[src/rtl/ube_dma_chan.sv]
// Multi-channel DMA address/word-count register bank with a shared round-robin
// increment arbiter. Each service bumps one channel's address by its stride and its count by one.
module ube_dma_chan #(
   parameter int CHANNELS = 2,
   parameter int AWIDTH   = 18,
   parameter int WCWIDTH  = 16
) (
   input  logic                        clk,
   input  logic                        rst,
   input  logic                        devRESET,
   input  logic                        devHIBYTE,
   input  logic                        devLOBYTE,
   input  logic [35:0]                 devDATAI,
   input  logic [CHANNELS-1:0]         baWRITE,
   input  logic [CHANNELS-1:0]         wcWRITE,
   input  logic [CHANNELS-1:0]         incREQ,
   input  logic [2*CHANNELS-1:0]       incSIZE,
   output logic [CHANNELS-1:0]         incGNT,
   output logic [AWIDTH*CHANNELS-1:0]  regBA,
   output logic [WCWIDTH*CHANNELS-1:0] regWC,
   output logic [CHANNELS-1:0]         tcDONE
);

   localparam int PW = (CHANNELS > 1) ? $clog2(CHANNELS) : 1;

   logic [AWIDTH-1:0]     ba [CHANNELS];
   logic [WCWIDTH-1:0]    wc [CHANNELS];
   logic [CHANNELS-1:0]   tcReg;
   logic [CHANNELS-1:0]   gntReg;
   logic [PW-1:0]         nextPtr;

   logic                  anyLane;
   logic [35:0]           laneMask;
   logic [CHANNELS-1:0]   eligible;
   logic [2*CHANNELS-1:0] eligDbl;
   logic [2*CHANNELS-1:0] eligRot;
   logic                  svcValid;
   logic [PW-1:0]         svcIdx;
   logic [CHANNELS-1:0]   svcOh;

   function automatic logic [PW-1:0] wrapIdx(input int v);
      return PW'(v % CHANNELS);
   endfunction

   function automatic logic [AWIDTH-1:0] strideOf(input logic [1:0] code);
      case (code)
         2'd0:    return AWIDTH'(1);
         2'd1:    return AWIDTH'(2);
         default: return AWIDTH'(4);
      endcase
   endfunction

   // The high lane covers every bit above 7, so extended address bits follow devHIBYTE.
   assign anyLane  = devHIBYTE | devLOBYTE;
   assign laneMask = {{28{devHIBYTE}}, {8{devLOBYTE}}};

   // A same-cycle register write blocks the increment; the request stays pending.
   assign eligible = incREQ & ~tcReg & ~baWRITE & ~wcWRITE;
   assign eligDbl  = {eligible, eligible};
   assign eligRot  = eligDbl >> nextPtr;

   // NOTE: every output of this block gets a default first, so no path can infer a latch.
   always_comb begin
      svcValid = 1'b0;
      svcIdx   = '0;
      svcOh    = '0;
      for (int k = 0; k < CHANNELS; k++) begin
         if (!svcValid && eligRot[k]) begin
            svcValid = 1'b1;
            svcIdx   = wrapIdx(int'(nextPtr) + k);
         end
      end
      if (svcValid) svcOh[svcIdx] = 1'b1;
   end

   // NOTE: state updates use non-blocking assignments so every channel sees pre-edge values.
   always_ff @(posedge clk or negedge rst) begin
      if (!rst) begin
         for (int c = 0; c < CHANNELS; c++) begin
            ba[c] <= '0;
            wc[c] <= '0;
         end
         tcReg   <= '0;
         gntReg  <= '0;
         nextPtr <= '0;
      end else if (devRESET) begin
         for (int c = 0; c < CHANNELS; c++) begin
            ba[c] <= '0;
            wc[c] <= '0;
         end
         tcReg   <= '0;
         gntReg  <= '0;
         nextPtr <= '0;
      end else begin
         gntReg <= svcOh;
         if (svcValid) nextPtr <= wrapIdx(int'(svcIdx) + 1);
         for (int c = 0; c < CHANNELS; c++) begin
            if (baWRITE[c] && anyLane)
               ba[c] <= (ba[c] & ~laneMask[AWIDTH-1:0]) | (devDATAI[AWIDTH-1:0] & laneMask[AWIDTH-1:0]);
            else if (svcOh[c])
               ba[c] <= ba[c] + strideOf(incSIZE[2*c +: 2]);

            if (wcWRITE[c] && anyLane) begin
               wc[c]    <= (wc[c] & ~laneMask[WCWIDTH-1:0]) | (devDATAI[WCWIDTH-1:0] & laneMask[WCWIDTH-1:0]);
               tcReg[c] <= 1'b0;
            end else if (svcOh[c]) begin
               wc[c] <= wc[c] + WCWIDTH'(1);
               if (&wc[c]) tcReg[c] <= 1'b1;
            end
         end
      end
   end

   for (genvar c = 0; c < CHANNELS; c++) begin : gPack
      assign regBA[c*AWIDTH +: AWIDTH]   = ba[c];
      assign regWC[c*WCWIDTH +: WCWIDTH] = wc[c];
   end

   assign incGNT = gntReg;
   assign tcDONE = tcReg;

endmodule

[config.mk]
export PLATFORM = asap7
export DESIGN_NAME = ube_dma_chan
export DESIGN_NICKNAME = d
export VERILOG_FILES = /design/src/rtl/ube_dma_chan.sv
export SDC_FILE = /design/constraint.sdc
export NUM_CORES = 1
export LEC_CHECK = 0
export BUFFER_PORTS_ARGS = -buffer_cell BUFx2_ASAP7_75t_R
export CORE_AREA = 2 2 16.6 16.8
export CORNER = TC
export CTS_CLUSTER_SIZE = 20
export DETAILED_ROUTE_END_ITERATION = 12
export DIE_AREA = 0 0 18.6 18.8
export GPL_TIMING_DRIVEN = 0
export PLACE_DENSITY = 0.61
export SYNTH_ARGS = -nofsm -noshare
export SYNTH_HDL_FRONTEND = slang
export SYNTH_SLANG_ARGS = --single-unit
[constraint.sdc]
# times in ps, capacitances in fF
create_clock -name clk -period 945 [get_ports clk]
set_input_delay 141.75 -clock clk [delete_from_list [all_inputs] [get_ports clk]]
set_output_delay 141.75 -clock clk [all_outputs]
set_load 3 [all_outputs]
==> flow_summary_export.csv, run 1 <==
group,metric,value,unit
critical_path,worst-setup-path-type,"in2reg",
detailed_routing,wl_m3,1.25,mm
timing,rsz0062_at_grt,"false",
floorplanning,initial_core_util,39.6,%
placement,placed_area,98.2,um2
critical_path,crit_arrival,423,ps
status,status,"complete, no violations",
placement,hpwl,2.05,mm
detailed_routing,first_pass_iters,4,
finish,layout.nets,918,
critical_path,cpPeakStageDelay,54,ps
global_routing,grt_usage,9.15,%
finish,final_common_cell,"BUFx2",
detailed_routing,wirelength,2.73,mm
yosys,syn_inst,682,
finish,fillCellCount,1276,
pwr,irDropWorstVdd,574,uV
worst_hold_path,hp-class,"reg2reg",
finish,multi_input_area,48.4,um2
detailed_routing,m2Wirelength,1.02,mm
floorplanning,row_count,54,
clock_network,clock_latency,65,ps
placement,portBuffers,99,
clock_network,clock_path_buffers,2,
detailed_routing,antenna_left,0,
detailed_routing,num_vias,7930,
floorplanning,die-area,350,um2
finish,fin_cells,977,
critical_path,end_kind,"register",
floorplanning,core,212,um2
yosys,seq_area_frac_synth,33.0,%
run,drv_cap,0,
critical_path,slowest_stage,"OA211x2",
yosys,ys_warn_count,1,
clock_network,cts_resized,0,
critical_path,cp_cell_sequence,"BUFx2 > INVx1 > AO21x1 > OA211x2 > OR2x2 > BUFx2 > OA33x2 > OAI22x1",
clock_network,cts_tree,"done",
yosys,yosysTopAreaCell,"DFFASRHQNx1",
timing,worst_pin_slew,106,ps
timing,period_share,40.1,%
yosys,netlist.area_leader.share,33.0,%
clock_network,holdBufCountCts,0,
clock_network,cts.sinks,73,
detailed_routing,drcViolationCount,0,
finish,final_core_util,47.0,%
finish,area_growth,18.8,%
timing,hold_violations,0,
clock_network,clk_pin_slew,23,ps
yosys,synth_area,83.9,um2
clock_network,cts-root-buf,"BUFx4",
detailed_routing,wl_m4,370,um
clock_network,numCtsBuffers,9,
pwr,total_power,214,uW
critical_path,cp_common_cell,"BUFx2",
clock_network,cts_setup_buffers,0,
critical_path,setup.worst_path.start_class,"input port",
global_routing,grt_max_degree,22,
global_routing,grt_pass1_vias,6576,
timing,max_slew_margin,66.9,%
detailed_routing,viasPerCell,8.12,
timing,finalSetupViolCount,0,
global_routing,grt_pass1_wl,3.96,mm
yosys,yosysUniqueCellTypes,36,
critical_path,cp_max_fo,10,
finish,diodes,0,
detailed_routing,drtIter0Drc,233,
finish,layout_common_cells,"BUFx2 (140), INVx1 (107), DFFASRHQNx1 (73), TIEHIx1 (73), AO21x1 (61)",
yosys,synth.area.top_cells,"DFFASRHQNx1 (33%), AO21x1 (6.4%), OA21x2 (5.6%)",
placement,gp_congestion,0.608,
detailed_routing,post_drt_wl_per_cell,2.79,um
global_routing,grt_overflow_total,0,
timing,setup_tns,0,ps
pwr,total_leakage_power,0.0726,uW
floorplanning,ios,123,
floorplanning,die_w,18.6,um
yosys,synth_seq_cells,73,
yosys,syn_area_per_cell,0.123,um2
pwr,pwr_density_cell,2150,mW/mm2
timing,fmax,2.64,GHz
placement,placedCellCount,964,
floorplanning,die_h,18.8,um
detailed_routing,dr.max_layer_used,"M5",
finish,design_area,99.6,um2
critical_path,worstPathRequired,989,ps
timing,drv_slew,0,
timing,fin_skew,4.53,ps
finish,seq_area,27.7,um2
finish,drive_gt1_share,32.5,%
clock_network,htreeDepth,3,
timing,min_period,379,ps
==> path summary, 6_finish.rpt <==
kind	cells past startpoint	to	startpoint	slack, ps
worst max-delay path	8	regWC[25]	devLOBYTE	566
worst min-delay path	1	regBA[35]	regBA[35]	61
worst max register to register	7	tcDONE[1]	regWC[17]	577
worst min register to register	1	regBA[35]	regBA[35]	61
max in group asynchronous	3	regBA[15]	rst	760
min in group asynchronous	1	regWC[27]	rst	86
==> cells in the mapped netlist (all sizes together) <==
cell / count
AND5: 3
OAI22: 17
INV: 107
AO22: 4
BUF: 41
AND2: 18
TIEHI: 1
DFFASRHQN: 73
AO21: 61
AO211: 1
AOI22: 4
AOI21: 14
AO31: 1
OR2: 15
OA22: 3
OR5: 11
OA211: 31
OR3: 52
OA21: 46
NAND2: 24
AOI211: 2
OA33: 3
NOR2: 29
AND4: 1
AO222: 4
NOR3: 1
AO32: 33
OAI21: 39
XNOR2: 3
OR4: 23
AO221: 7
AND3: 10
==> worst max-delay path: cells and delay by family <==
family	cells	cell delay, ps
buf+inv	3	95
simple gates	1	27
compound gates	4	156
==> where the power goes <==
group	internal (uW)	switching, uW	total, uW
sequential	66.2	8.91	75.1
clock	27.2	32.4	59.5
combinational	33.0	46.5	79.5
total	126	87.8	214
==> state kept, by name, indices dropped and copies added, names as in the netlist <==
name / count
regWC: 32
regBA: 36
tcDONE: 2
nextPtr: 1
incGNT: 2
==> per-layer routing <==
layer | global-route usage, % | up-vias
M1 | - | 2781
M2 | 21.9 | 4395
M3 | 17.3 | 672
M4 | 3.17 | 82
M5 | 2.45 | 0
M6 | 0 | 0
M7 | 0 | -
==> metrics by stage <==
step | hold slack [ps] | setup WS, ps
3_3_place_gp | 60.7 | 501
5_1_grt | 65.0 | 561
6_report | 61.2 | 566
2_1_floorplan | 57.6 | 536
4_1_cts | 60.6 | 571
3_5_place_dp | 60.3 | 500
==> cell type report <==
cell class | count | share of cell area [%]
Clock buffer | 13 | 1.45
Multi-Input combinational cell | 460 | 48.6
Buffer | 41 | 3.09
Tap cell | 108 | 3.16
Tie cell | 73 | 3.21
Timing Repair Buffer | 102 | 8.04
Inverter | 107 | 4.70
Sequential cell | 73 | 27.8
==> cell families after synthesis <==
kind of cell / synth area share [%]
xor gates and xnor gates: 0.574
and+or+nand+nor: 20.5
DFF: 33.0
other: 0.0522
buffers and inverters: 9.25
AOI/OAI and AO/OA: 36.6
No activity file was read; power rests on OpenSTA's default activity.
==> run 2, diff against run 1 <==
ABC_AREA = 1   (was not set)
CORE_AREA = 2 2 17.2 17.4   (was 2 2 16.6 16.8)
DIE_AREA = 0 0 19.2 19.4   (was 0 0 18.6 18.8)
PLACE_DENSITY = 0.6   (was 0.61)
clock period = 360 ps   (was 945 ps; I/O delays follow)
==> run 2 against run 1 <==
Net effect:
- synthesized cell count grew 8.8%
- die area grew 6.5%
- utilization shrank 0.25 points
- via count shrank 7.0%
- clock skew grew 2.2 ps
- total power grew to 2.7 times the previous value
- global-route usage shrank 0.95 points
- first-iteration DRC count shrank 41%
- sequential share of layout area shrank 1.9 points
- combinational power grew to 2.9 times the previous value
- sequential power grew to 2.6 times the previous value
- routed wire length shrank 5.2%
- critical endpoint is now regBA[19]
- highest routed layer unchanged
==> flow_summary_export.csv, run 2 <==
group,metric,value,unit
timing,fmax,3.27,GHz
clock_network,cts_tree,"done",
critical_path,cp_common_cell,"NAND2x1",
floorplanning,die-area,372,um2
clock_network,htreeDepth,3,
finish,final_common_cell,"BUFx2",
placement,gp_congestion,0.575,
critical_path,worst-setup-path-type,"reg2reg",
detailed_routing,wirelength,2.59,mm
clock_network,clock_latency,67,ps
timing,min_period,306,ps
clock_network,cts.sinks,73,
finish,largest_reg_flops,36,
yosys,synth.area.top_cells,"DFFASRHQNx1 (30%), OAI21x1 (9.7%), NAND2x1 (8.1%)",
floorplanning,die_w,19.2,um
floorplanning,die_h,19.4,um
floorplanning,row_count,56,
clock_network,numCtsBuffers,9,
clock_network,cts_setup_buffers,0,
clock_network,cts-root-buf,"BUFx4",
yosys,syn_area_per_cell,0.123,um2
floorplanning,ios,123,
yosys,yosysUniqueCellTypes,38,
pwr,total_power,587,uW
finish,drive_gt1_share,30.8,%
detailed_routing,drtIter0Drc,137,
placement,hpwl,1.96,mm
clock_network,clk_pin_slew,26,ps
critical_path,end_kind,"register",
timing,hold_violations,0,
yosys,syn_inst,742,
finish,diodes,0,
placement,portBuffers,101,
worst_hold_path,hp-class,"in2async",
detailed_routing,drcViolationCount,0,
yosys,synth_commonest_cells,"INVx1 (90), NAND2x1 (84), AO21x1 (76), OAI21x1 (76)",
run,drv_cap,0,
timing,rsz0062_at_grt,"false",
finish,area_growth,17.5,%
finish,layout.nets,979,
global_routing,grt_usage,8.21,%
yosys,seq_area_frac_synth,30.4,%
timing,max_slew_margin,58.0,%
critical_path,cpPeakStageDelay,74,ps
yosys,ys_warn_count,1,
yosys,yosysMostFrequentCell,"INVx1",
timing,fin_skew,6.74,ps
detailed_routing,num_vias,7377,
critical_path,setup.worst_path.start_class,"register",
detailed_routing,antenna_left,0,
floorplanning,initial_core_util,39.8,%
detailed_routing,wl_m3,1.20,mm
detailed_routing,wl_m4,290,um
finish,final_core_util,46.8,%
yosys,synth_seq_cells,73,
yosys,netlist.area_leader.share,30.4,%
timing,whs,12.8,ps
placement,placedCellCount,1028,
yosys,ys_dominant_reg_cell,"DFFASRHQNx1",
critical_path,reg2regPathDepth,6,
yosys,synth_area,91.1,um2
critical_path,worstPathRequired,409,ps
clock_network,clock_path_buffers,2,
timing,drv_slew,0,
pwr,irDropWorstVdd,1540,uV
yosys,synthArstFlopShare,100,%
global_routing,grt_pass1_wl,3.81,mm
timing,period_share,85.0,%
critical_path,cp_max_fo,10,
detailed_routing,m2Wirelength,1.03,mm
timing,finalSetupViolCount,0,
timing,worst_pin_slew,135,ps
pwr,total_leakage_power,0.0795,uW
detailed_routing,viasPerCell,7.06,
critical_path,slowest_stage,"DFFASRHQNx1",
finish,layout_common_cells,"BUFx2 (122), INVx1 (90), NAND2x1 (84)",
status,status,"complete, no violations",
global_routing,grt_pass1_vias,6451,
detailed_routing,first_pass_iters,4,
yosys,yosysTopAreaCell,"DFFASRHQNx1",
critical_path,crit_arrival,355,ps
timing,setup_tns,0,ps
detailed_routing,post_drt_wl_per_cell,2.48,um
critical_path,cp_cell_sequence,"AND3x2 > NAND2x1 > NAND2x1 > AND3x1 > BUFx6f > AO22x1",
floorplanning,core,229,um2
finish,fin_cells,1045,
global_routing,grt_max_degree,39,
global_routing,grt_overflow_total,0,
pwr,pwr_density_cell,5490,mW/mm2
==> run 2: cell types whose count changed after synthesis, sizes merged, moves of 13 or more <==
cell,before,now
AO21,61,77
OR3,52,9
NAND2,24,88
OAI21,39,76
OR4,23,0
OR2,15,2
OA211,31,4
AOI21,14,39
AO32,33,5
AND2,18,39
XOR2,0,21
NOR2,29,76
==> run 2: per-layer routing <==
| metal | GRT usage [%] | share of wire [%] |
|---|---|---|
| M3 | 15.3 | 46 |
| M2 | 20.1 | 40 |
| M6 | 0 | 0 |
| M5 | 1.86 | 2.6 |
| M7 | 0 | 0 |
| M4 | 2.86 | 11 |
==> run 2: power by group <==
group	total (uW)	internal (uW)	switching, uW
clock	162	67.1	95.0
combinational	233	92.4	141
sequential	192	172	20.3
total	587	331	256
==> run 2: through the flow <==
step / setup slack [ps] / area [um2]
finish: 53.8 / 107
global route: 46.1 / 107
CTS: 56.6 / 107
detailed placement: 46.1 / 105
global placement: 45.5 / 105
floorplan: 82.6 / 94.2
==> run 2: logic make-up (layout without fill, tap and decap cells) <==
group	Yosys count	in the layout	share of synthesized area, %
AOI/OAI and AO/OA	264	264	31.5
other	1	73	0.0480
DFF	73	73	30.4
buffers and inverters	136	255	8.52
and+or+nand+nor	246	246	25.7
xor gates and xnor gates	22	22	3.88
==> run 2: layout make-up <==
type	count	area (um2)
fill	1393	122
multi-input combinational	532	55.6
sequential	73	27.7
timing repair buffer	103	7.89
inverter	106	4.97
tap	112	3.27
tie	73	3.19
buffer	30	2.78
clock buffer	12	1.27
clock inverter	4	0.321
==> run 2: worst max-delay path: cells and delay by family (launching register included) <==
kind,cells,cell delay (ps)
flops,1,74
buf+inv,1,33
compound gates,1,28
simple gates,4,153
==> run 2: timing repair <==
action	CTS	global route
hold endpoints to repair	1	0
resized for setup	0	0
hold buffers	1	0
==> run 2: path summary, 6_finish.rpt <==
check	start	endpoint	slack (ps)
max	tcDONE[0]	regBA[19]	54
max in group asynchronous	rst	regWC[0]	252
min reg2reg	regWC[19]	regWC[19]	65
min	rst	regBA[29]	13
min in group clk	devRESET	incGNT[0]	16
max reg2reg	tcDONE[0]	regBA[19]	54
